Note: the PDK is modified. The flow below ran on ASAP7 with modified .lib files, in which the cells' delays, pin capacitances and power were randomly rescaled. The results are therefore not those of the original ASAP7. The other PDK files (.lef, .gds, wire RC) are unchanged.

File: src/rtl/i2c_pkg.sv
// Shared I2C definitions used by both the initiator and the target side.
// Holds the receive FSM state encoding and the R/W bit meaning.
package i2c_pkg;

  typedef enum logic [2:0] {
    ST_IDLE,
    ST_ADDR,
    ST_ADDR_ACK,
    ST_DATA,
    ST_DATA_ACK,
    ST_IGNORE
  } i2c_state_e;

  localparam logic I2C_RW_WRITE = 1'b0;

endpackage

File: src/rtl/i2c_bus_sync.sv
// Brings SCL/SDA into the system clock domain and derives edge and
// START/STOP condition pulses from the synchronized levels.
module i2c_bus_sync #(
  parameter int SYNC_STAGES = 2
) (
  input  logic clk_i,
  input  logic rst_ni,
  input  logic scl_i,
  input  logic sda_i,
  output logic scl_o,
  output logic sda_o,
  output logic scl_rise_o,
  output logic scl_fall_o,
  output logic start_o,
  output logic stop_o
);

  logic [SYNC_STAGES-1:0] scl_sync_q;
  logic [SYNC_STAGES-1:0] sda_sync_q;
  logic                   scl_hist_q;
  logic                   sda_hist_q;

  // Idle bus level is high, so everything resets to 1 to avoid false edges.
  always_ff @(posedge clk_i or negedge rst_ni) begin
    if (!rst_ni) begin
      scl_sync_q <= '1;
      sda_sync_q <= '1;
      scl_hist_q <= 1'b1;
      sda_hist_q <= 1'b1;
    end else begin
      scl_sync_q <= {scl_sync_q[SYNC_STAGES-2:0], scl_i};
      sda_sync_q <= {sda_sync_q[SYNC_STAGES-2:0], sda_i};
      scl_hist_q <= scl_sync_q[SYNC_STAGES-1];
      sda_hist_q <= sda_sync_q[SYNC_STAGES-1];
    end
  end

  assign scl_o      = scl_sync_q[SYNC_STAGES-1];
  assign sda_o      = sda_sync_q[SYNC_STAGES-1];
  assign scl_rise_o = scl_o & ~scl_hist_q;
  assign scl_fall_o = ~scl_o & scl_hist_q;
  assign start_o    = sda_hist_q & ~sda_o & scl_o;
  assign stop_o     = ~sda_hist_q & sda_o & scl_o;

endmodule

File: src/rtl/i2c_target_rx.sv
// I2C target receiver: matches a 7-bit write address, ACKs each byte it can
// store and hands received bytes to a valid/ready consumer.
module i2c_target_rx #(
  parameter logic [6:0] ADDR        = 7'h1A,
  parameter int         SYNC_STAGES = 2
) (
  input  logic       sys_clk,
  input  logic       sys_rst_n,
  input  logic       scl_i,
  input  logic       sda_i,
  output logic       sda_oe,
  output logic       bus_busy,
  output logic [7:0] rx_data,
  output logic       rx_valid,
  input  logic       rx_ready,
  output logic       rx_first,
  output logic       rx_overrun,
  output logic       start_det
);
  import i2c_pkg::*;

  logic scl_s, sda_s, scl_rise, scl_fall, start_cond, stop_cond;

  i2c_bus_sync #(.SYNC_STAGES(SYNC_STAGES)) u_sync (
    .clk_i     (sys_clk),
    .rst_ni    (sys_rst_n),
    .scl_i     (scl_i),
    .sda_i     (sda_i),
    .scl_o     (scl_s),
    .sda_o     (sda_s),
    .scl_rise_o(scl_rise),
    .scl_fall_o(scl_fall),
    .start_o   (start_cond),
    .stop_o    (stop_cond)
  );

  i2c_state_e state_q;
  logic [2:0] bit_cnt_q;
  logic [6:0] shift_q;
  logic       ack_drv_q;
  logic       first_q;
  logic       sda_oe_q, bus_busy_q, rx_valid_q, rx_first_q, rx_overrun_q, start_det_q;
  logic [7:0] rx_data_q;
  logic [7:0] byte_w;
  logic       free_slot;

  assign byte_w    = {shift_q, sda_s};
  // A consumer accepting in this very cycle frees the slot for the new byte.
  assign free_slot = !rx_valid_q || rx_ready;

  always_ff @(posedge sys_clk or negedge sys_rst_n) begin
    if (!sys_rst_n) begin
      state_q      <= ST_IDLE;
      bit_cnt_q    <= 3'd0;
      shift_q      <= 7'd0;
      ack_drv_q    <= 1'b0;
      first_q      <= 1'b0;
      sda_oe_q     <= 1'b0;
      bus_busy_q   <= 1'b0;
      rx_valid_q   <= 1'b0;
      rx_data_q    <= 8'd0;
      rx_first_q   <= 1'b0;
      rx_overrun_q <= 1'b0;
      start_det_q  <= 1'b0;
    end else begin
      start_det_q  <= 1'b0;
      rx_overrun_q <= 1'b0;
      if (rx_valid_q && rx_ready) rx_valid_q <= 1'b0;

      if (start_cond) begin
        state_q     <= ST_ADDR;
        bit_cnt_q   <= 3'd0;
        sda_oe_q    <= 1'b0;
        ack_drv_q   <= 1'b0;
        start_det_q <= 1'b1;
        bus_busy_q  <= 1'b1;
      end else if (stop_cond) begin
        state_q    <= ST_IDLE;
        sda_oe_q   <= 1'b0;
        ack_drv_q  <= 1'b0;
        bus_busy_q <= 1'b0;
      end else begin
        case (state_q)
          ST_ADDR: begin
            if (scl_rise) begin
              shift_q   <= byte_w[6:0];
              bit_cnt_q <= bit_cnt_q + 3'd1;
              if (bit_cnt_q == 3'd7) begin
                if (byte_w[7:1] == ADDR && byte_w[0] == I2C_RW_WRITE) state_q <= ST_ADDR_ACK;
                else                                                 state_q <= ST_IGNORE;
              end
            end
          end
          // First SCL fall opens the ACK bit, the second one closes it.
          ST_ADDR_ACK, ST_DATA_ACK: begin
            if (scl_fall) begin
              if (!ack_drv_q) begin
                sda_oe_q  <= 1'b1;
                ack_drv_q <= 1'b1;
              end else begin
                sda_oe_q  <= 1'b0;
                ack_drv_q <= 1'b0;
                if (state_q == ST_ADDR_ACK) first_q <= 1'b1;
                state_q <= ST_DATA;
              end
            end
          end
          ST_DATA: begin
            if (scl_rise) begin
              shift_q   <= byte_w[6:0];
              bit_cnt_q <= bit_cnt_q + 3'd1;
              if (bit_cnt_q == 3'd7) begin
                if (free_slot) begin
                  rx_data_q  <= byte_w;
                  rx_first_q <= first_q;
                  first_q    <= 1'b0;
                  rx_valid_q <= 1'b1;
                  state_q    <= ST_DATA_ACK;
                end else begin
                  rx_overrun_q <= 1'b1;
                  state_q      <= ST_IGNORE;
                end
              end
            end
          end
          ST_IGNORE: begin
            if (!scl_s) sda_oe_q <= 1'b0;
          end
          default: ;
        endcase
      end
    end
  end

  assign sda_oe     = sda_oe_q;
  assign bus_busy   = bus_busy_q;
  assign rx_data    = rx_data_q;
  assign rx_valid   = rx_valid_q;
  assign rx_first   = rx_first_q;
  assign rx_overrun = rx_overrun_q;
  assign start_det  = start_det_q;

endmodule
File: config.mk
export PLATFORM = asap7
export DESIGN_NAME = i2c_target_rx
export DESIGN_NICKNAME = d
export VERILOG_FILES = /design/src/rtl/i2c_pkg.sv /design/src/rtl/i2c_bus_sync.sv /design/src/rtl/i2c_target_rx.sv
export SDC_FILE = /design/constraint.sdc
export NUM_CORES = 1
export LEC_CHECK = 0
export ABC_AREA = 1
export BUFFER_PORTS_ARGS = -buffer_cell BUFx2_ASAP7_75t_R
export CORE_AREA = 0.8 0.8 7.2 9.9
export CORNER = WC
export CTS_CLUSTER_DIAMETER = 40
export DETAILED_ROUTE_END_ITERATION = 6
export DIE_AREA = 0 0 8 10.7
export GPL_TIMING_DRIVEN = 0
export PLACE_DENSITY_LB_ADDON = 0.3
export SLEW_MARGIN = 20
export SYNTH_ARGS = -nofsm -noshare
export SYNTH_HDL_FRONTEND = slang
export SYNTH_SLANG_ARGS = --single-unit
export WC_NLDM_LIB_FILES = /design/modified/asap7sc7p5t_AO_RVT_SS_nldm_211120.lib /design/modified/asap7sc7p5t_INVBUF_RVT_SS_nldm_220122.lib /design/modified/asap7sc7p5t_OA_RVT_SS_nldm_211120.lib /design/modified/asap7sc7p5t_SIMPLE_RVT_SS_nldm_211120.lib /design/modified/asap7sc7p5t_SEQ_RVT_SS_nldm_220123.lib
File: constraint.sdc
# times in ps, capacitances in fF
create_clock -name sys_clk -period 890 [get_ports sys_clk]
set_input_delay 133.5 -clock sys_clk [delete_from_list [all_inputs] [get_ports sys_clk]]
set_output_delay 133.5 -clock sys_clk [all_outputs]
set_load 2 [all_outputs]
File: asap7_excerpts/config.mk
# Excerpt of asap7/config.mk
# A value set with ?= is a default, which the design's own settings replace.
export DONT_USE_CELLS          = *x1p*_ASAP7* *xp*_ASAP7*
export DONT_USE_CELLS          += SDF* ICG*
export PLACE_DENSITY ?= 0.60
export MIN_ROUTING_LAYER       ?= M2
export MIN_CLK_ROUTING_LAYER   ?= M4
export MAX_ROUTING_LAYER       ?= M7
File: asap7_excerpts/tech.lef
# Excerpt of asap7/lef/asap7_tech_1x_201209.lef
LAYER M2
  TYPE ROUTING ;
  DIRECTION HORIZONTAL ;
  WIDTH 0.018 ;
  PITCH 0.045 0.036 ;
END M2
LAYER M3
  TYPE ROUTING ;
  DIRECTION VERTICAL ;
  PITCH 0.036 ;
  WIDTH 0.018 ;
END M3
LAYER M4
  TYPE ROUTING ;
  DIRECTION HORIZONTAL ;
  PITCH 0.048 ;
  WIDTH 0.024 ;
END M4
LAYER M5
  TYPE ROUTING ;
  DIRECTION VERTICAL ;
  PITCH 0.048 ;
  WIDTH 0.024 ;
END M5
LAYER M6
  TYPE ROUTING ;
  DIRECTION HORIZONTAL ;
  PITCH 0.064 ;
  WIDTH 0.032 ;
END M6
LAYER M7
  TYPE ROUTING ;
  DIRECTION VERTICAL ;
  PITCH 0.064 ;
  WIDTH 0.032 ;
  TYPE ROUTING ;
  DIRECTION VERTICAL ;
END M7
# Excerpt of asap7/lef/asap7sc7p5t_28_R_1x_220121a.lef
SITE asap7sc7p5t
  CLASS CORE ;
  SIZE 0.054 BY 0.270 ;
END asap7sc7p5t
File: asap7_excerpts/setRC.tcl
# Excerpt of asap7/setRC.tcl
# kohm/um and fF/um, for estimates until the routed wires are extracted.
set_layer_rc -layer M2 -resistance 4.62311E-02 -capacitance 1.84542E-01
set_layer_rc -layer M3 -resistance 3.63251E-02 -capacitance 1.53955E-01
set_layer_rc -layer M4 -resistance 2.03083E-02 -capacitance 1.89434E-01
set_layer_rc -layer M5 -resistance 1.93005E-02 -capacitance 1.71593E-01
set_layer_rc -layer M6 -resistance 1.18619E-02 -capacitance 1.76146E-01
set_layer_rc -layer M7 -resistance 1.25311E-02 -capacitance 1.47030E-01
set_wire_rc -signal -resistance 3.23151E-02 -capacitance 1.73323E-01
set_wire_rc -clock -resistance 5.13971E-02 -capacitance 1.44549E-01
File: asap7_excerpts/modified/cells.lib
/* modified .lib: these are not the original PDK's values */
/* Excerpt of the modified library that the flow read. It holds, for a selection of cell families,
   the type with the most instances after synthesis (run 1). It also covers part of the worst setup
   path after layout (run 1). Delay tables are given for some arcs of that path, cut to the rows and
   columns near its slews and loads. Of an arc's conditions, only those that set its delay on the
   path are kept. Further tables are examples, with their first few index points only. All files
   have the units and conditions of the first. Other cells, attributes and tables are omitted. */
/* /design/modified/asap7sc7p5t_AO_RVT_SS_nldm_211120.lib (modified) */
library (asap7sc7p5t_AO_RVT_SS_nldm_211120) {
  delay_model : table_lookup;
  capacitive_load_unit (1,ff);
  leakage_power_unit : "1pW";
  time_unit : "1ps";
  voltage_unit : "1V";
  nom_voltage : 0.63;
  lu_table_template (delay_template_7x7_x1) {
    variable_1 : input_net_transition;
    variable_2 : total_output_net_capacitance;
  }
  cell (AO21x1_ASAP7_75t_R) {
    area : 0.08748;
    leakage_power () {
      value : 845.652;
    }
    pin (Y) {
      direction : output;
      function : "(A1 * A2) + (B)";
      timing () {
        related_pin : "A1";
        timing_sense : positive_unate;
        timing_type : combinational;
        cell_rise (delay_template_7x7_x1) {
          index_1 ("5, 10");
          index_2 ("0.72, 1.44");
          values ( \
            "25.7569, 31.2378", \
            "27.075, 32.5591" \
          );
        }
      }
    }
    pin (A1) {
      direction : input;
      capacitance : 0.514506;
      rise_capacitance : 0.514506;
      fall_capacitance : 0.50706;
    }
    pin (A2) {
      direction : input;
      capacitance : 0.528252;
      rise_capacitance : 0.528014;
      fall_capacitance : 0.528252;
    }
    pin (B) {
      direction : input;
      capacitance : 0.529141;
      rise_capacitance : 0.525341;
      fall_capacitance : 0.529141;
    }
  }
}
/* /design/modified/asap7sc7p5t_INVBUF_RVT_SS_nldm_220122.lib (modified) */
library (asap7sc7p5t_INVBUF_RVT_SS_nldm_211120) {
  lu_table_template (delay_template_7x7_x1) {
    variable_1 : input_net_transition;
    variable_2 : total_output_net_capacitance;
  }
  power_lut_template (power_template_7x7_x1) {
    variable_1 : input_transition_time;
    variable_2 : total_output_net_capacitance;
  }
  cell (BUFx6f_ASAP7_75t_R) {
    area : 0.1458;
    leakage_power () {
      value : 4073.55;
    }
    pin (Y) {
      direction : output;
      function : "A";
      timing () {
        related_pin : "A";
        timing_sense : positive_unate;
        timing_type : combinational;
        cell_fall (delay_template_7x7_x1) {
          index_1 ("40, 80");
          index_2 ("5.76, 11.52");
          values ( \
            "48.0883, 54.996", \
            "60.8657, 68.1855" \
          );
        }
      }
    }
    pin (A) {
      direction : input;
      capacitance : 0.861815;
      rise_capacitance : 0.861815;
      fall_capacitance : 0.860875;
    }
  }
  cell (INVx1_ASAP7_75t_R) {
    area : 0.04374;
    leakage_power () {
      value : 325.293;
    }
    pin (Y) {
      direction : output;
      function : "!A";
      timing () {
        related_pin : "A";
        timing_sense : negative_unate;
        timing_type : combinational;
        cell_rise (delay_template_7x7_x1) {
          index_1 ("5, 10");
          index_2 ("0.72, 1.44");
          values ( \
            "6.55778, 9.65138", \
            "7.72563, 10.8406" \
          );
        }
      }
      internal_power () {
        related_pin : "A";
        rise_power (power_template_7x7_x1) {
          index_1 ("5, 10");
          index_2 ("0.72, 1.44, 2.88");
          values ( \
            "0.0690324, 0.0700981, 0.0708557", \
            "0.0670591, 0.0685781, 0.0694711" \
          );
        }
      }
    }
    pin (A) {
      direction : input;
      capacitance : 0.434075;
      rise_capacitance : 0.434075;
      fall_capacitance : 0.433584;
    }
  }
}
/* /design/modified/asap7sc7p5t_OA_RVT_SS_nldm_211120.lib (modified) */
library (asap7sc7p5t_OA_RVT_SS_nldm_211120) {
  lu_table_template (delay_template_7x7_x1) {
    variable_1 : input_net_transition;
    variable_2 : total_output_net_capacitance;
  }
  power_lut_template (power_template_7x7_x1) {
    variable_1 : input_transition_time;
    variable_2 : total_output_net_capacitance;
  }
  cell (OAI21x1_ASAP7_75t_R) {
    area : 0.11664;
    leakage_power () {
      value : 1011.88;
    }
    pin (Y) {
      direction : output;
      function : "(!A1 * !A2) + (!B)";
      timing () {
        related_pin : "B";
        timing_sense : negative_unate;
        timing_type : combinational;
        when : "(!A1 * A2)";
        cell_rise (delay_template_7x7_x1) {
          index_1 ("20, 40");
          index_2 ("0.72, 1.44, 2.88");
          values ( \
            "14.1772, 17.3864, 22.5815", \
            "18.7143, 23.1965, 30.1347" \
          );
        }
      }
      internal_power () {
        related_pin : "B";
        when : "(!A1 * A2)";
        rise_power (power_template_7x7_x1) {
          index_1 ("5, 10, 20");
          index_2 ("0.72, 1.44");
          values ( \
            "0.179616, 0.181863", \
            "0.176423, 0.178666", \
            "0.172118, 0.175139" \
          );
        }
      }
    }
    pin (A1) {
      direction : input;
      capacitance : 1.00768;
      rise_capacitance : 1.00768;
      fall_capacitance : 0.99811;
    }
    pin (A2) {
      direction : input;
      capacitance : 0.85688;
      rise_capacitance : 0.85688;
      fall_capacitance : 0.855049;
    }
    pin (B) {
      direction : input;
      capacitance : 1.14421;
      rise_capacitance : 1.14331;
      fall_capacitance : 1.14421;
    }
  }
}
/* /design/modified/asap7sc7p5t_SIMPLE_RVT_SS_nldm_211120.lib (modified) */
library (asap7sc7p5t_SIMPLE_RVT_SS_nldm_211120) {
  lu_table_template (delay_template_7x7_x1) {
    variable_1 : input_net_transition;
    variable_2 : total_output_net_capacitance;
  }
  cell (AND3x1_ASAP7_75t_R) {
    area : 0.08748;
    leakage_power () {
      value : 1176.08;
    }
    pin (Y) {
      direction : output;
      function : "(A * B * C)";
      timing () {
        related_pin : "A";
        timing_sense : positive_unate;
        timing_type : combinational;
        cell_rise (delay_template_7x7_x1) {
          index_1 ("5, 10");
          index_2 ("0.72, 1.44, 2.88");
          values ( \
            "32.6866, 38.6328, 48.9485", \
            "33.9204, 39.8316, 50.1768" \
          );
        }
      }
    }
    pin (A) {
      direction : input;
      capacitance : 0.554155;
      rise_capacitance : 0.552516;
      fall_capacitance : 0.554155;
    }
    pin (B) {
      direction : input;
      capacitance : 0.516244;
      rise_capacitance : 0.516244;
      fall_capacitance : 0.507004;
    }
    pin (C) {
      direction : input;
      capacitance : 0.515446;
      rise_capacitance : 0.515446;
      fall_capacitance : 0.50442;
    }
  }
  cell (NAND2x1_ASAP7_75t_R) {
    area : 0.08748;
    leakage_power () {
      value : 1019.9;
    }
    pin (Y) {
      direction : output;
      function : "(!A) + (!B)";
    }
    pin (A) {
      direction : input;
      capacitance : 0.906401;
      rise_capacitance : 0.906401;
      fall_capacitance : 0.874572;
    }
    pin (B) {
      direction : input;
      capacitance : 0.905955;
      rise_capacitance : 0.905865;
      fall_capacitance : 0.905955;
    }
  }
  cell (NAND2x2_ASAP7_75t_R) {
    area : 0.1458;
    pin (Y) {
      direction : output;
      function : "(!A) + (!B)";
      timing () {
        related_pin : "B";
        timing_sense : negative_unate;
        timing_type : combinational;
        cell_rise (delay_template_7x7_x1) {
          index_1 ("40, 80");
          index_2 ("5.76, 11.52");
          values ( \
            "47.3818, 69.6839", \
            "63.4156, 87.69" \
          );
        }
      }
    }
    pin (A) {
      direction : input;
      capacitance : 1.7554;
      rise_capacitance : 1.7554;
      fall_capacitance : 1.69572;
    }
    pin (B) {
      direction : input;
      capacitance : 1.87273;
      rise_capacitance : 1.87273;
      fall_capacitance : 1.87047;
    }
  }
  cell (NOR2x1_ASAP7_75t_R) {
    area : 0.08748;
    leakage_power () {
      value : 1041.45;
    }
    pin (Y) {
      direction : output;
      function : "(!A * !B)";
    }
    pin (A) {
      direction : input;
      capacitance : 0.705154;
      rise_capacitance : 0.684819;
      fall_capacitance : 0.705154;
    }
    pin (B) {
      direction : input;
      capacitance : 0.716741;
      rise_capacitance : 0.716741;
      fall_capacitance : 0.715448;
    }
  }
  cell (NOR3x2_ASAP7_75t_R) {
    area : 0.2916;
    pin (Y) {
      direction : output;
      function : "(!A * !B * !C)";
      timing () {
        related_pin : "B";
        timing_sense : negative_unate;
        timing_type : combinational;
        cell_rise (delay_template_7x7_x1) {
          index_1 ("20, 40");
          index_2 ("5.76, 11.52");
          values ( \
            "43.2977, 66.1338", \
            "49.251, 72.1183" \
          );
        }
        cell_fall (delay_template_7x7_x1) {
          index_1 ("80, 160");
          index_2 ("2.88, 5.76");
          values ( \
            "52.1021, 64.2045", \
            "72.4559, 88.709" \
          );
        }
      }
    }
    pin (A) {
      direction : input;
      capacitance : 1.87758;
      rise_capacitance : 1.87758;
      fall_capacitance : 1.87174;
    }
    pin (B) {
      direction : input;
      capacitance : 1.82759;
      rise_capacitance : 1.77826;
      fall_capacitance : 1.82759;
    }
    pin (C) {
      direction : input;
      capacitance : 1.68016;
      rise_capacitance : 1.61589;
      fall_capacitance : 1.68016;
    }
  }
  cell (OR2x2_ASAP7_75t_R) {
    area : 0.08748;
    leakage_power () {
      value : 1462.39;
    }
    pin (Y) {
      direction : output;
      function : "(A) + (B)";
      timing () {
        related_pin : "A";
        timing_sense : positive_unate;
        timing_type : combinational;
        cell_rise (delay_template_7x7_x1) {
          index_1 ("5, 10");
          index_2 ("1.44, 2.88, 5.76");
          values ( \
            "31.2755, 37.6373, 49.1515", \
            "33.5332, 39.889, 51.4394" \
          );
        }
      }
    }
    pin (A) {
      direction : input;
      capacitance : 0.402079;
      rise_capacitance : 0.394947;
      fall_capacitance : 0.402079;
    }
    pin (B) {
      direction : input;
      capacitance : 0.413798;
      rise_capacitance : 0.413798;
      fall_capacitance : 0.412943;
    }
  }
  cell (TIEHIx1_ASAP7_75t_R) {
    area : 0.04374;
    leakage_power () {
      value : 1.06081;
    }
    pin (H) {
      direction : output;
      function : "1";
    }
  }
  cell (XOR2x2_ASAP7_75t_R) {
    area : 0.16038;
    leakage_power () {
      value : 2271.16;
    }
    pin (Y) {
      direction : output;
      function : "(A * !B) + (!A * B)";
      timing () {
        related_pin : "A";
        timing_sense : positive_unate;
        timing_type : combinational;
        when : "!B";
        cell_rise (delay_template_7x7_x1) {
          index_1 ("5, 10, 20");
          index_2 ("1.44, 2.88");
          values ( \
            "22.3537, 26.4854", \
            "23.3393, 27.4622", \
            "25.0373, 29.16" \
          );
        }
      }
    }
    pin (A) {
      direction : input;
      capacitance : 0.643914;
      rise_capacitance : 0.595465;
      fall_capacitance : 0.643914;
    }
    pin (B) {
      direction : input;
      capacitance : 0.684879;
      rise_capacitance : 0.684879;
      fall_capacitance : 0.678796;
    }
  }
}
/* /design/modified/asap7sc7p5t_SEQ_RVT_SS_nldm_220123.lib (modified) */
library (asap7sc7p5t_SEQ_RVT_SS_nldm_220123) {
  lu_table_template (delay_template_7x7) {
    variable_1 : input_net_transition;
    variable_2 : total_output_net_capacitance;
  }
  power_lut_template (passive_power_template_7x1) {
    variable_1 : input_transition_time;
  }
  cell (DFFASRHQNx1_ASAP7_75t_R) {
    area : 0.37908;
    leakage_power () {
      value : 1922.11;
    }
    pin (QN) {
      direction : output;
      function : "IQN";
      timing () {
        related_pin : "CLK";
        timing_sense : non_unate;
        timing_type : rising_edge;
        cell_fall (delay_template_7x7) {
          index_1 ("40, 80");
          index_2 ("0.72, 1.44, 2.88");
          values ( \
            "102.063, 112.347, 127.982", \
            "114.18, 124.505, 140.14" \
          );
        }
      }
    }
    pin (CLK) {
      direction : input;
      capacitance : 0.368885;
      rise_capacitance : 0.368885;
      fall_capacitance : 0.368387;
      internal_power () {
        when : "(!D * !RESETN * !SETN * !QN)";
        rise_power (passive_power_template_7x1) {
          index_1 ("5, 10");
          values ( \
            "0.144342, 0.143273" \
          );
        }
      }
    }
    pin (D) {
      direction : input;
      capacitance : 0.448639;
      rise_capacitance : 0.448639;
      fall_capacitance : 0.443439;
    }
    pin (RESETN) {
      direction : input;
      capacitance : 0.598421;
      rise_capacitance : 0.598421;
      fall_capacitance : 0.595906;
    }
    pin (SETN) {
      direction : input;
      capacitance : 0.872448;
      rise_capacitance : 0.872448;
      fall_capacitance : 0.872015;
    }
    ff (IQN,IQNN) {
      clear : "!SETN";
      clocked_on : "CLK";
      next_state : "!D";
      preset : "!RESETN";
    }
  }
}
The following results are with the modified .lib, not the original.
# Word-level counts from Yosys, hierarchy flattened
# Cells that the tools add are included.
# word_totals
regBits	35
latchBits	0
ramBits	0
rom_bits	0
out_inout_bits	14
mem_count	0
# op_classes
add_sub_neg	1
mul	0
n_div	0
magnitude_cmp	0
eq_ne	21
n_shift	0
n_mux	47
bitwise_logic	12
reduce_logical	21
# op_table
cell	count
2-to-1 mux 3 bit	13
2-to-1 mux 1 bit	31
inequality test 4 bit (second input constant)	7
inequality test 2 bit (second input constant)	7
== test 3 bit (second input constant)	3
one-hot mux 3 bit (3 select lines)	1
AND reduction 9 bit	1
nonzero test 2 bit	4
== test 7 x 5 -> 1 bit (second input constant)	1
AND reduction 7 bit	1
bitwise AND 1 bit	6
== test 3 x 2 -> 1 bit (second input constant)	2
NOT 1 bit	6
AND reduction 3 bit	2
AND reduction 6 bit	1
nonzero test 3 bit	2
nonzero test 5 bit	1
one-hot mux 1 bit (2 select lines)	2
AND reduction 4 bit	1
nonzero test 4 bit	1
OR reduction 2 bit	2
adder 3 x 1 -> 3 bit (second input constant)	1
== test 3 x 1 -> 1 bit (second input constant)	1
logical AND 1 bit	2
other kinds (3)	3

# Longest topological paths before layout
# Gate-level depths: netlist (run 1).
# depth
ltp_word	8
ltp_mapped	9

# Modules after synthesis
# From an unflattened synthesis (run 1), not the netlist that was laid out.
# unflattened
hier_cells	192
area_unflattened_um2	27.338
# modules_own_cells
module	n_inst	cells_per_inst	area_each_um2
i2c_target_rx	1	176	24.144
i2c_bus_sync	1	16	3.193

# Least setup slack after synthesis (run 1)
# Ideal clock, no wire load.
# synth_timing
kind	reg2reg
start	reg state_q[0]
end	reg state_q[0]
setup_ps	40.7
arrival_ps	364.6
required_ps	849.3
setup_slack_ps	484.7
path_stages_with_launch	8
path_cell_list	DFFASRHQNx1 > BUFx3 > NOR2x1 > AND2x2 > OAI21x1 > OAI21x1 > OAI21x1 > NAND2x2
# synth_via
elab_chain_cells	5
# synth_rtl
item	line	rtl
start, declared	i2c_target_rx.sv:37	i2c_state_e state_q;
start signal, assigned	i2c_target_rx.sv:53	state_q <= ST_IDLE;
start signal, assigned	i2c_target_rx.sv:71	state_q <= ST_ADDR;
start signal, assigned	i2c_target_rx.sv:78	state_q <= ST_IDLE;
== test 3 x 2 -> 1 bit or == test 3 bit (tied branches)	i2c_target_rx.sv:83	case (state_q)
OR reduction 2 bit	i2c_target_rx.sv:83	
one-hot mux 3 bit (3 select lines)	i2c_target_rx.sv:83	
2-to-1 mux 3 bit	i2c_target_rx.sv:77	end else if (stop_cond) begin
2-to-1 mux 3 bit	i2c_target_rx.sv:70	if (start_cond) begin
# Several ways; a longest one is shown, not always the timed one.
# A chain may end at the register's enable or synchronous reset.

# Worst setup path in the final report (run 1)
# layout_timing
start	reg u_sync.scl_sync_q[1]
end	reg rx_data_q[5], in the netlist rx_data[5]
# layout_via
elab_chain_cells	3
# layout_rtl
item	line	rtl
start, declared	i2c_bus_sync.sv:18	logic [SYNC_STAGES-1:0] scl_sync_q;
start signal, assigned	i2c_bus_sync.sv:31	scl_sync_q <= {scl_sync_q[SYNC_STAGES-2:0], scl_i};
bitwise AND 1 bit	i2c_bus_sync.sv:42	assign start_o = sda_hist_q & ~sda_o & scl_o;
via start_cond	i2c_target_rx.sv:22	logic scl_s, sda_s, scl_rise, scl_fall, start_cond, stop_cond;
NOT 1 bit (no line)	n/a	
AND reduction 6 bit (no line)	n/a	
end signal, assigned	i2c_target_rx.sv:114	rx_data_q <= byte_w;
end, declared	i2c_target_rx.sv:43	logic [7:0] rx_data_q;
# The timed path passes the listed nets, and every way through them passes these cells.

# Use of the excerpt's cells after synthesis (run 1)
# synth_cells_by_type
cell_type	count	area_um2
INVx1	39	1.706
DFFASRHQNx1	35	13.268
OAI21x1	30	3.499
NOR2x1	12	1.050
NAND2x1	9	0.787
AND3x1	8	0.700
AO21x1	8	0.700
NOR3x2	3	0.875
XOR2x2	2	0.321
BUFx6f	2	0.292
NAND2x2	2	0.292
OR2x2	1	0.087
TIEHIx1	1	0.044
types not in the excerpt (17)	31	3.499
all cells	183	27.119

# Cell delays on the worst setup path of the routed design (run 1)
# With extracted wires. A load is pins plus wire; the timer also models wire resistance, so a delay can differ from the table's value at that load.
# layout_launch
kind	reg2reg
launch_clk_at_ps	91.7
# layout_path_arcs
cell_type	pins	edge_in_out	wire_delay_in_ps	in_slew_ps	load_cap_fF	cell_delay_ps
DFFASRHQNx1	CLK to QN	rise to fall	0.0	58.3	0.93	110.6
BUFx6f	A to Y	fall to fall	0.1	41.0	5.93	48.5
NOR3x2	B to Y	fall to rise	0.4	22.1	8.38	53.8
NOR3x2	B to Y	rise to fall	0.9	93.3	5.07	65.1
NAND2x2	B to Y	fall to rise	0.3	66.6	9.41	71.9
OAI21x1	A2 to Y	rise to fall	2.9	104.8	1.36	34.5
OAI21x1	B to Y	fall to rise	0.1	37.7	0.48	16.7
# layout_capture
arrival_ps	497.6
required_ps	950.1
setup_slack_ps	452.4

The following results are with the modified .lib, not the original.
==> results of run 1 <==
[cell usage in the layout (no fill, tap or decap), drive strengths merged, types with 2 or more instances in the layout]
cell type,instances
OAI21,30
NOR3,5
XOR2,2
NAND2,11
INV,45
AO21,9
AND2,6
BUF,31
OAI22,2
NOR2,13
AND3,8
TIEHI,35
DFFASRHQN,35
AND4,2
AOI21,5
[state kept, by name (all words and copies together) (netlist names), 2 cells and up]
signal             count
shift_q                7
bit_cnt_q              3
u_sync.sda_sync_q      2
rx_data                8
u_sync.scl_sync_q      2
state_q                3
[worst reg2reg max path, stage by stage, from the launching register on]
cell and delay (ps):
DFFASRHQNx1 111, BUFx6f 49, NOR3x2 54, NOR3x2 66, NAND2x2 72, OAI21x1 37, OAI21x1 17
[kinds of logic after synthesis]
family          synth area share
buf+inv                   0.0914
simple gates               0.200
flops                      0.489
xor+xnor                  0.0177
other cells              0.00161
compound gates             0.200
[cell usage after synthesis (3+ instances only)]
master       number  area [sq um]
AND2x2            5         0.437
AND3x1            8         0.700
AO21x1            8         0.700
AOI21x1           5         0.583
DFFASRHQNx1      35          13.3
INVx1            39          1.71
INVx2             3         0.175
NAND2x1           9         0.787
NOR2x1           12          1.05
NOR3x2            3         0.875
OAI21x1          30          3.50
[metal layers]
layer  wire length (microns)  global-route usage
M2                       142               0.125
M3                       210               0.135
M4                        20              0.0185
M5                         9              0.0212
M6                         0                   0
M7                         0                   0
[how the worst max path moves through the flow]
| stage | start | to | slack, ps | depth (start not counted) |
|---|---|---|---|---|
| 2_1_floorplan | state_q[0] | state_q[0] | 485 | 7 |
| 3_3_place_gp | state_q[0] | state_q[0] | 461 | 7 |
| 3_5_place_dp | u_sync.scl_sync_q[1] | rx_data[5] | 460 | 6 |
| 4_1_cts | u_sync.scl_sync_q[1] | rx_data[0] | 449 | 6 |
| 5_1_grt | u_sync.scl_sync_q[1] | rx_data[7] | 432 | 6 |
| 6_report | u_sync.scl_sync_q[1] | rx_data[5] | 452 | 6 |
[area by class of cell]
class | count | area (sq um)
clock inverter | 2 | 0.175
inverter | 43 | 1.95
tap | 66 | 1.92
tie | 35 | 1.53
timing repair buffer | 20 | 1.60
buffer | 5 | 0.525
fill | 308 | 23.7
sequential | 35 | 13.3
multi-input combinational | 99 | 11.3
clock buffer | 6 | 0.802
[through the flow]
step                      setup WS (ps)  hold WS (ps)
after global routing                432          22.9
after detailed placement            460          66.8
after CTS                           449          29.5
after global placement              461          66.4
final                               452          32.9
after floorplan                     485          65.6
[where the power goes]
part | leakage [nW] | switching (mW) | internal [mW]
combinational | 147 | 0.0268 | 0.0154
sequential | 34.8 | 0.00611 | 0.0256
clock | 11.8 | 0.0115 | 0.00907
total | 193 | 0.0444 | 0.0500
==> flow_summary.toml, run 1 <==
[critical_path]
endpoint_kind = "flop"
crit_family = "simple AND/OR/NAND/NOR gates"
crit_buf_inv = 1
cpPeakStageDelay_ps = 111
arrival_ps = 498
rrSetupSlack_ps = 452
slowest_stage = "DFFASRHQNx1"
crit_required_ps = 950
cp_max_fo = 10
path_cells = "BUFx6f, NOR3x2, NOR3x2, NAND2x2, OAI21x1, OAI21x1"
r2r_end = "rx_data[5]"
start_kind = "flop"
crit_type = "reg -> reg"
r2r_cells = 6
rr_startpoint = "u_sync.scl_sync_q[1]"

[timing]
rsz0062_at_grt = "false"
setup_viol = 0
final_hold_viol_count = 0
layout_min_cycle_time_ps = 438
slew_headroom = 0.644
tns_ps = 0
worst_pin_slew_ps = 114
maxSlewViolCount = 0
fin_crit_sh = 0.492
skew_ps = 9.36
fmax_ghz = 2.29

[flow_run]
maxCapViolCount = 0

[die]
fp.dieW_microns = 8
fp.coreArea_sq_um = 56.8
die_area_sq_um = 85.6
io_pins = 19
initial_core_util = 0.478
rows = 33
die_height_microns = 10.7

[finish]
diodes = 0
utilization = 0.583
nNetsFinal = 249
stdcell_count = 311
syn_to_final_growth_pct = 22.1
drive_gt1_frac = 0.229
design_area_sq_um = 33.1

[clocking]
clock_tree.root_cell = "BUFx2"
cts_tree = "done"
cts_hold_buffers = 0
cts_buffer_depth = 2
numCtsBuffers = 5
cts.sinks = 35
cts_max_level = 2
ctsResizeCount = 0
clk_pin_slew_ps = 58
cts_setup_buffers = 0
clk_latency_ps = 94

[min_path]
min-delay-path-class = "in -> reg"
hp-start = "scl_i"
hold_path_end = "u_sync.scl_sync_q[0]"
hold-path-cell-count = 1

[pwr]
powerDensity_nw_per_um2 = 2860
total_power_uw = 94.7
peakVddDrop_mv = 0.631
leakagePower_nw = 193

[drt]
wl_per_cell_microns = 1.23
dr.pass1.iters = 2
antenna_left = 0
drc = 0
drt_iter0_drc = 28
totalWireLength_microns = 382
vias_per_cell = 5.35
dr_total_vias = 1664

[synthesis]
ys_warn_count = 1
ys_async_sr_fraction = 1.00
syn_inst = 183
post_synth_instance_area_sq_um = 27.1
yosysUniqueCellTypes = 30
synth.ff_latch_count = 35
synth_ff_type = "DFFASRHQNx1"
avgSynthCellArea_sq_um = 0.148
ys_seq_area_frac = 0.489

[placed_design]
io_buffer_count = 18
hpwl_microns = 310
gp_routability_congestion = 0.500
placed_area_sq_um = 32.1
place_inst = 303

[global_routing]
gr-usage-all-layers = 0.0617
grt.overflow.total = 0
grt_pass1_vias = 1576
grt_pass1_wl_microns = 684
grt_max_degree = 15

[run_status]
status = "completed"
No activity file was read; power rests on OpenSTA's default activity.
==> inputs of run 2 (changes only) <==
==> constraint.sdc (replaced) <==
# times in ps, capacitances in fF
create_clock -name sys_clk -period 430 [get_ports sys_clk]
set_input_delay 64.5 -clock sys_clk [delete_from_list [all_inputs] [get_ports sys_clk]]
set_output_delay 64.5 -clock sys_clk [all_outputs]
set_load 2 [all_outputs]
The following results are with the modified .lib, not the original.
==> run 2 against run 1 <==
Net effect:
- setup slack lost 440 ps
- count of clock-buffer cells in the layout unchanged
- worst hold slack worse by 18 ps
- sequential share of layout area is 2.8 points lower
- critical path type unchanged
- critical endpoint is now shift_q[5]
==> flow_summary.toml, run 2 (synthesis gave the netlist of run 1 again) <==
[run_status]
status = "completed"

[die]
fp.dieW_microns = 8
rows = 33
fp.coreArea_sq_um = 56.8
initial_core_util = 0.478
die_area_sq_um = 85.6
die_height_microns = 10.7
io_pins = 19

[global_routing]
grt_max_degree = 13
gr-usage-all-layers = 0.0659
grt.overflow.total = 0
grt_pass1_vias = 1632
grt_pass1_wl_microns = 726

[timing]
worst_pin_slew_ps = 106
final_hold_viol_count = 0
fin_crit_sh = 0.966
maxSlewViolCount = 0
slew_headroom = 0.670
setup_viol = 0
rsz0062_at_grt = "false"
fmax_ghz = 2.41
tns_ps = 0
layout_min_cycle_time_ps = 416
skew_ps = 9.65

[critical_path]
cp_max_fo = 5
crit_type = "reg -> reg"
start_kind = "flop"
arrival_ps = 478
path_cells = "INVx2, NOR3x2, NOR2x2, BUFx6f, BUFx2, AND3x1, AO21x1"
crit_required_ps = 493
endpoint_kind = "flop"
cpPeakStageDelay_ps = 141
slowest_stage = "DFFASRHQNx1"
r2r_cells = 7

[pwr]
power_frac_seq = 0.320
peakVddDrop_mv = 1.32
intPower_uw = 110
p_comb_frac = 0.474
leakagePower_nw = 237
p_sw_frac = 0.466
clockPowerShare = 0.206
switchingPower_uw = 96.0
powerDensity_nw_per_um2 = 5780

[finish]
mostFrequentLayoutCell = "INVx1"
design_area_sq_um = 35.6
drive_gt1_frac = 0.299
nNetsFinal = 268
syn_to_final_growth_pct = 31.4
largest_reg_flops = 8
final_cell_mix = "38 x INVx1, 35 x DFFASRHQNx1, 35 x TIEHIx1"
register_area_sq_um = 13.3
fill_cells = 299
multi_input_area_sq_um = 11.7
diodes = 0

[placed_design]
hpwl_microns = 310
io_buffer_count = 18
gp_routability_congestion = 0.500
placed_area_sq_um = 32.1

[clocking]
cts.sinks = 35
clk_pin_slew_ps = 63
numCtsBuffers = 5
clock_tree.root_cell = "BUFx2"
clk_latency_ps = 93
cts_tree = "done"
cts_max_level = 2
cts_buffer_depth = 2

[drt]
vias_per_cell = 5.15
totalWireLength_microns = 417
drt_iter0_drc = 12
dr_total_vias = 1699
dr.pass1.iters = 3
drc = 0
antenna_left = 0
wl_per_cell_microns = 1.26

[flow_run]
maxCapViolCount = 0

[min_path]
min-delay-path-class = "in -> async"
==> run 2: cell types whose count changed in the layout (fill, tap and decap cells not counted), sizes merged <==
cell   change
NAND2      +1
BUF       +18
==> run 2: power by group through the flow <==
stage / sequential, mW / combinational, mW / clock [mW]
after detailed placement: 0.0672 / 0.0876 / 0
final: 0.0660 / 0.0976 / 0.0424
after global routing: 0.0671 / 0.105 / 0.0462
after CTS: 0.0661 / 0.0916 / 0.0436
after floorplan: 0.0653 / 0.0772 / 0
after global placement: 0.0668 / 0.0861 / 0
==> run 2: metal layers <==
metal	vias up	global-route usage	routed length [microns]
M3	45	0.147	237
M2	950	0.132	146
M7	-	0	0
M1	691	-	-
M4	13	0.0199	23
M5	0	0.0212	10
M6	0	0	0
==> run 2: area by class of cell <==
type,instances,area share
buffer,5,0.0184
clock buffer,6,0.0225
clock inverter,2,0.00491
inverter,43,0.0552
multi-input combinational,100,0.327
sequential,35,0.372
tap,66,0.0540
tie,35,0.0430
timing repair buffer,38,0.102
==> run 2: path summary, 6_finish.rpt <==
kind | from | to | slack (ps)
min in group sys_clk | sda_i | u_sync.sda_sync_q[0] | 31
min | sys_rst_n | u_sync.sda_hist_q | 14
max | u_sync.sda_sync_q[1] | shift_q[5] | 14
max in group asynchronous | sys_rst_n | shift_q[0] | 309
max reg2reg | u_sync.sda_sync_q[1] | shift_q[5] | 14
min reg2reg | u_sync.sda_sync_q[0] | u_sync.sda_sync_q[1] | 64
==> run 2: through the flow <==
stage               cells  utilization  power [mW]  hold WS, ps  setup WS [ps]
floorplan             217            -       0.142         17.4           24.7
global placement      301        0.561       0.153         66.4          0.599
detailed placement    303        0.566       0.155         66.8          0.109
CTS                   323        0.608       0.201         11.8           7.22
global route          330        0.628       0.218         10.3          0.260
finish                330        0.628       0.206         14.4           14.4
==> run 2: critical path, delay by kind of cell (launching register included) <==
family                 cells  cell delay [ps]
AO/OA/AOI/OAI              1               24
buffers and inverters      3              104
AND/OR/NAND/NOR            3              117
flip-flops                 1              141
==> run 2: timing repair <==
item,CTS,global route
hold endpoints to repair,14,0
pin swaps,5,6
endpoints found under the setup margin,11,11
cloned,1,1
setup buffers,4,6
hold buffers,7,0
resized for setup,5,5
==> inputs of run 3 (changes only) <==
--- a/config.mk
+++ b/config.mk
@@ -14,6 +14,7 @@
 export DIE_AREA = 0 0 8 10.7
 export GPL_TIMING_DRIVEN = 0
 export PLACE_DENSITY_LB_ADDON = 0.3
+export RECOVER_POWER = 25
 export SLEW_MARGIN = 20
 export SYNTH_ARGS = -nofsm -noshare
 export SYNTH_HDL_FRONTEND = slang
The following results are with the modified .lib, not the original.
==> run 3 against run 2 <==
Net effect:
- via count did not move
- clock power hardly changed
- count of clock-buffer cells in the layout is the same
- design area down 0.41%
- critical path depth did not move
- critical path type unchanged
- largest power group unchanged
==> flow_summary.toml, run 3 (synthesis gave the netlist of run 1 again) <==
[finish]
fill_cells = 301
mostFrequentLayoutCell = "INVx1"
diodes = 0
utilization = 0.625
stdcell_count = 330
drive_gt1_frac = 0.299
final_cell_mix = "38 x INVx1, 35 x DFFASRHQNx1, 35 x TIEHIx1"
syn_to_final_growth_pct = 30.9
nNetsFinal = 268
largest_reg_flops = 8

[flow_run]
maxCapViolCount = 0

[pwr]
leakagePower_nw = 234
p_sw_frac = 0.467
peakVddDrop_mv = 1.32
powerDensity_nw_per_um2 = 5800
power_frac_seq = 0.321
p_comb_frac = 0.473
intPower_uw = 109
clockPowerShare = 0.206
switchingPower_uw = 96.0

[global_routing]
grt_pass1_wl_microns = 726
grt_max_degree = 13
gr-usage-all-layers = 0.0659
grt_pass1_vias = 1632
grt.overflow.total = 0

[timing]
fin_crit_sh = 0.966
tns_ps = 0
rsz0062_at_grt = "false"
maxSlewViolCount = 0
slew_headroom = 0.670
setup_viol = 0
layout_min_cycle_time_ps = 416
skew_ps = 9.65
worst_pin_slew_ps = 106
fmax_ghz = 2.41
final_hold_viol_count = 0

[critical_path]
crit_type = "reg -> reg"
rr_startpoint = "u_sync.sda_sync_q[1]"
crit_start = "u_sync.sda_sync_q[1]"
r2r_end = "shift_q[5]"
crit_end = "shift_q[5]"
cp_max_fo = 5
crit_required_ps = 493
arrival_ps = 478
rrSetupSlack_ps = 14
endpoint_kind = "flop"
r2r_cells = 7
start_kind = "flop"

[placed_design]
io_buffer_count = 18
hpwl_microns = 310
gp_routability_congestion = 0.500
place_inst = 303

[clocking]
cts.sinks = 35
cts_tree = "done"
cts_max_level = 2
cts_buffer_depth = 2
numCtsBuffers = 5
clk_latency_ps = 93
clk_pin_slew_ps = 63
clock_tree.root_cell = "BUFx2"

[min_path]
min-delay-path-class = "in -> async"

[die]
die_height_microns = 10.7
fp.coreArea_sq_um = 56.8
rows = 33
fp.dieW_microns = 8
io_pins = 19
initial_core_util = 0.478
die_area_sq_um = 85.6

[drt]
dr.pass1.iters = 3
totalWireLength_microns = 418
dr_total_vias = 1699
vias_per_cell = 5.15
antenna_left = 0
wl_per_cell_microns = 1.27
drt_iter0_drc = 12
drc = 0

[run_status]
status = "completed"
## run 3: cell types whose count changed in the layout (fill, tap and decap cells not counted)
cell    change
BUFx6f      -2
BUFx2       +2
## run 3: worst min-delay path by stage
| stage | from | endpoint | slack [ps] | depth (start not counted) |
|---|---|---|---|---|
| 3_5_place_dp | u_sync.sda_sync_q[0] | u_sync.sda_sync_q[1] | 67 | 1 |
| 4_1_cts | sys_rst_n | u_sync.sda_hist_q | 12 | 3 |
| 6_report | sys_rst_n | u_sync.sda_hist_q | 11 | 3 |
| 3_3_place_gp | u_sync.sda_sync_q[0] | u_sync.sda_sync_q[1] | 66 | 1 |
| 5_1_grt | sys_rst_n | u_sync.sda_hist_q | 6 | 3 |
| 2_1_floorplan | sys_rst_n | u_sync.scl_hist_q | 17 | 0 |
## run 3: timing repair
action	in CTS	in global routing
endpoints found under the setup margin	11	11
gates resized for setup	5	5
hold endpoints to repair	14	0
hold buffers	7	0
setup buffers	4	6
cloned	1	1
pin swaps	5	6
## run 3: metal layers
layer  up-vias  global-route usage  routed length (microns)
M1         691                   -                        -
M2         950               0.132                      146
M3          45               0.147                      237
M4          13              0.0199                       23
M5           0              0.0212                       10
M6           0                   0                        0
M7           -                   0                        0
## run 3: cell type report
| cell class | count | area, sq um | share of cell area |
|---|---|---|---|
| Tap cell | 66 | 1.92 | 0.0542 |
| Inverter | 43 | 1.97 | 0.0555 |
| Clock inverter | 2 | 0.175 | 0.00493 |
| Multi-Input combinational cell | 100 | 11.7 | 0.329 |
| Clock buffer | 6 | 0.802 | 0.0226 |
| Sequential cell | 35 | 13.3 | 0.374 |
| Timing Repair Buffer | 38 | 3.50 | 0.0986 |
| Buffer | 5 | 0.656 | 0.0185 |
| Tie cell | 35 | 1.53 | 0.0431 |
## run 3: power by group through the flow
stage                     sequential (mW)  combinational (mW)  clock (mW)
after floorplan                    0.0653              0.0772           0
after global placement             0.0668              0.0861           0
after detailed placement           0.0672              0.0876           0
after CTS                          0.0661              0.0916      0.0436
after global routing               0.0671               0.104      0.0462
final                              0.0660              0.0973      0.0424
## run 3: through the flow
stage	hold WS [ps]	total power, mW	setup slack, ps	area (sq um)
CTS	11.8	0.201	7.22	34.5
floorplan	17.4	0.142	24.7	28.6
global route	6.41	0.218	0.260	35.5
finish	10.7	0.206	14.4	35.5
detailed placement	66.8	0.155	0.109	32.1
global placement	66.4	0.153	0.599	31.8
## run 3: critical path: stages, from the launching register on
cell and delay (ps):
DFFASRHQNx1 141, INVx2 23, NOR3x2 39, NOR2x2 38, BUFx6f 40, BUFx2 41, AND3x1 40, AO21x1 24
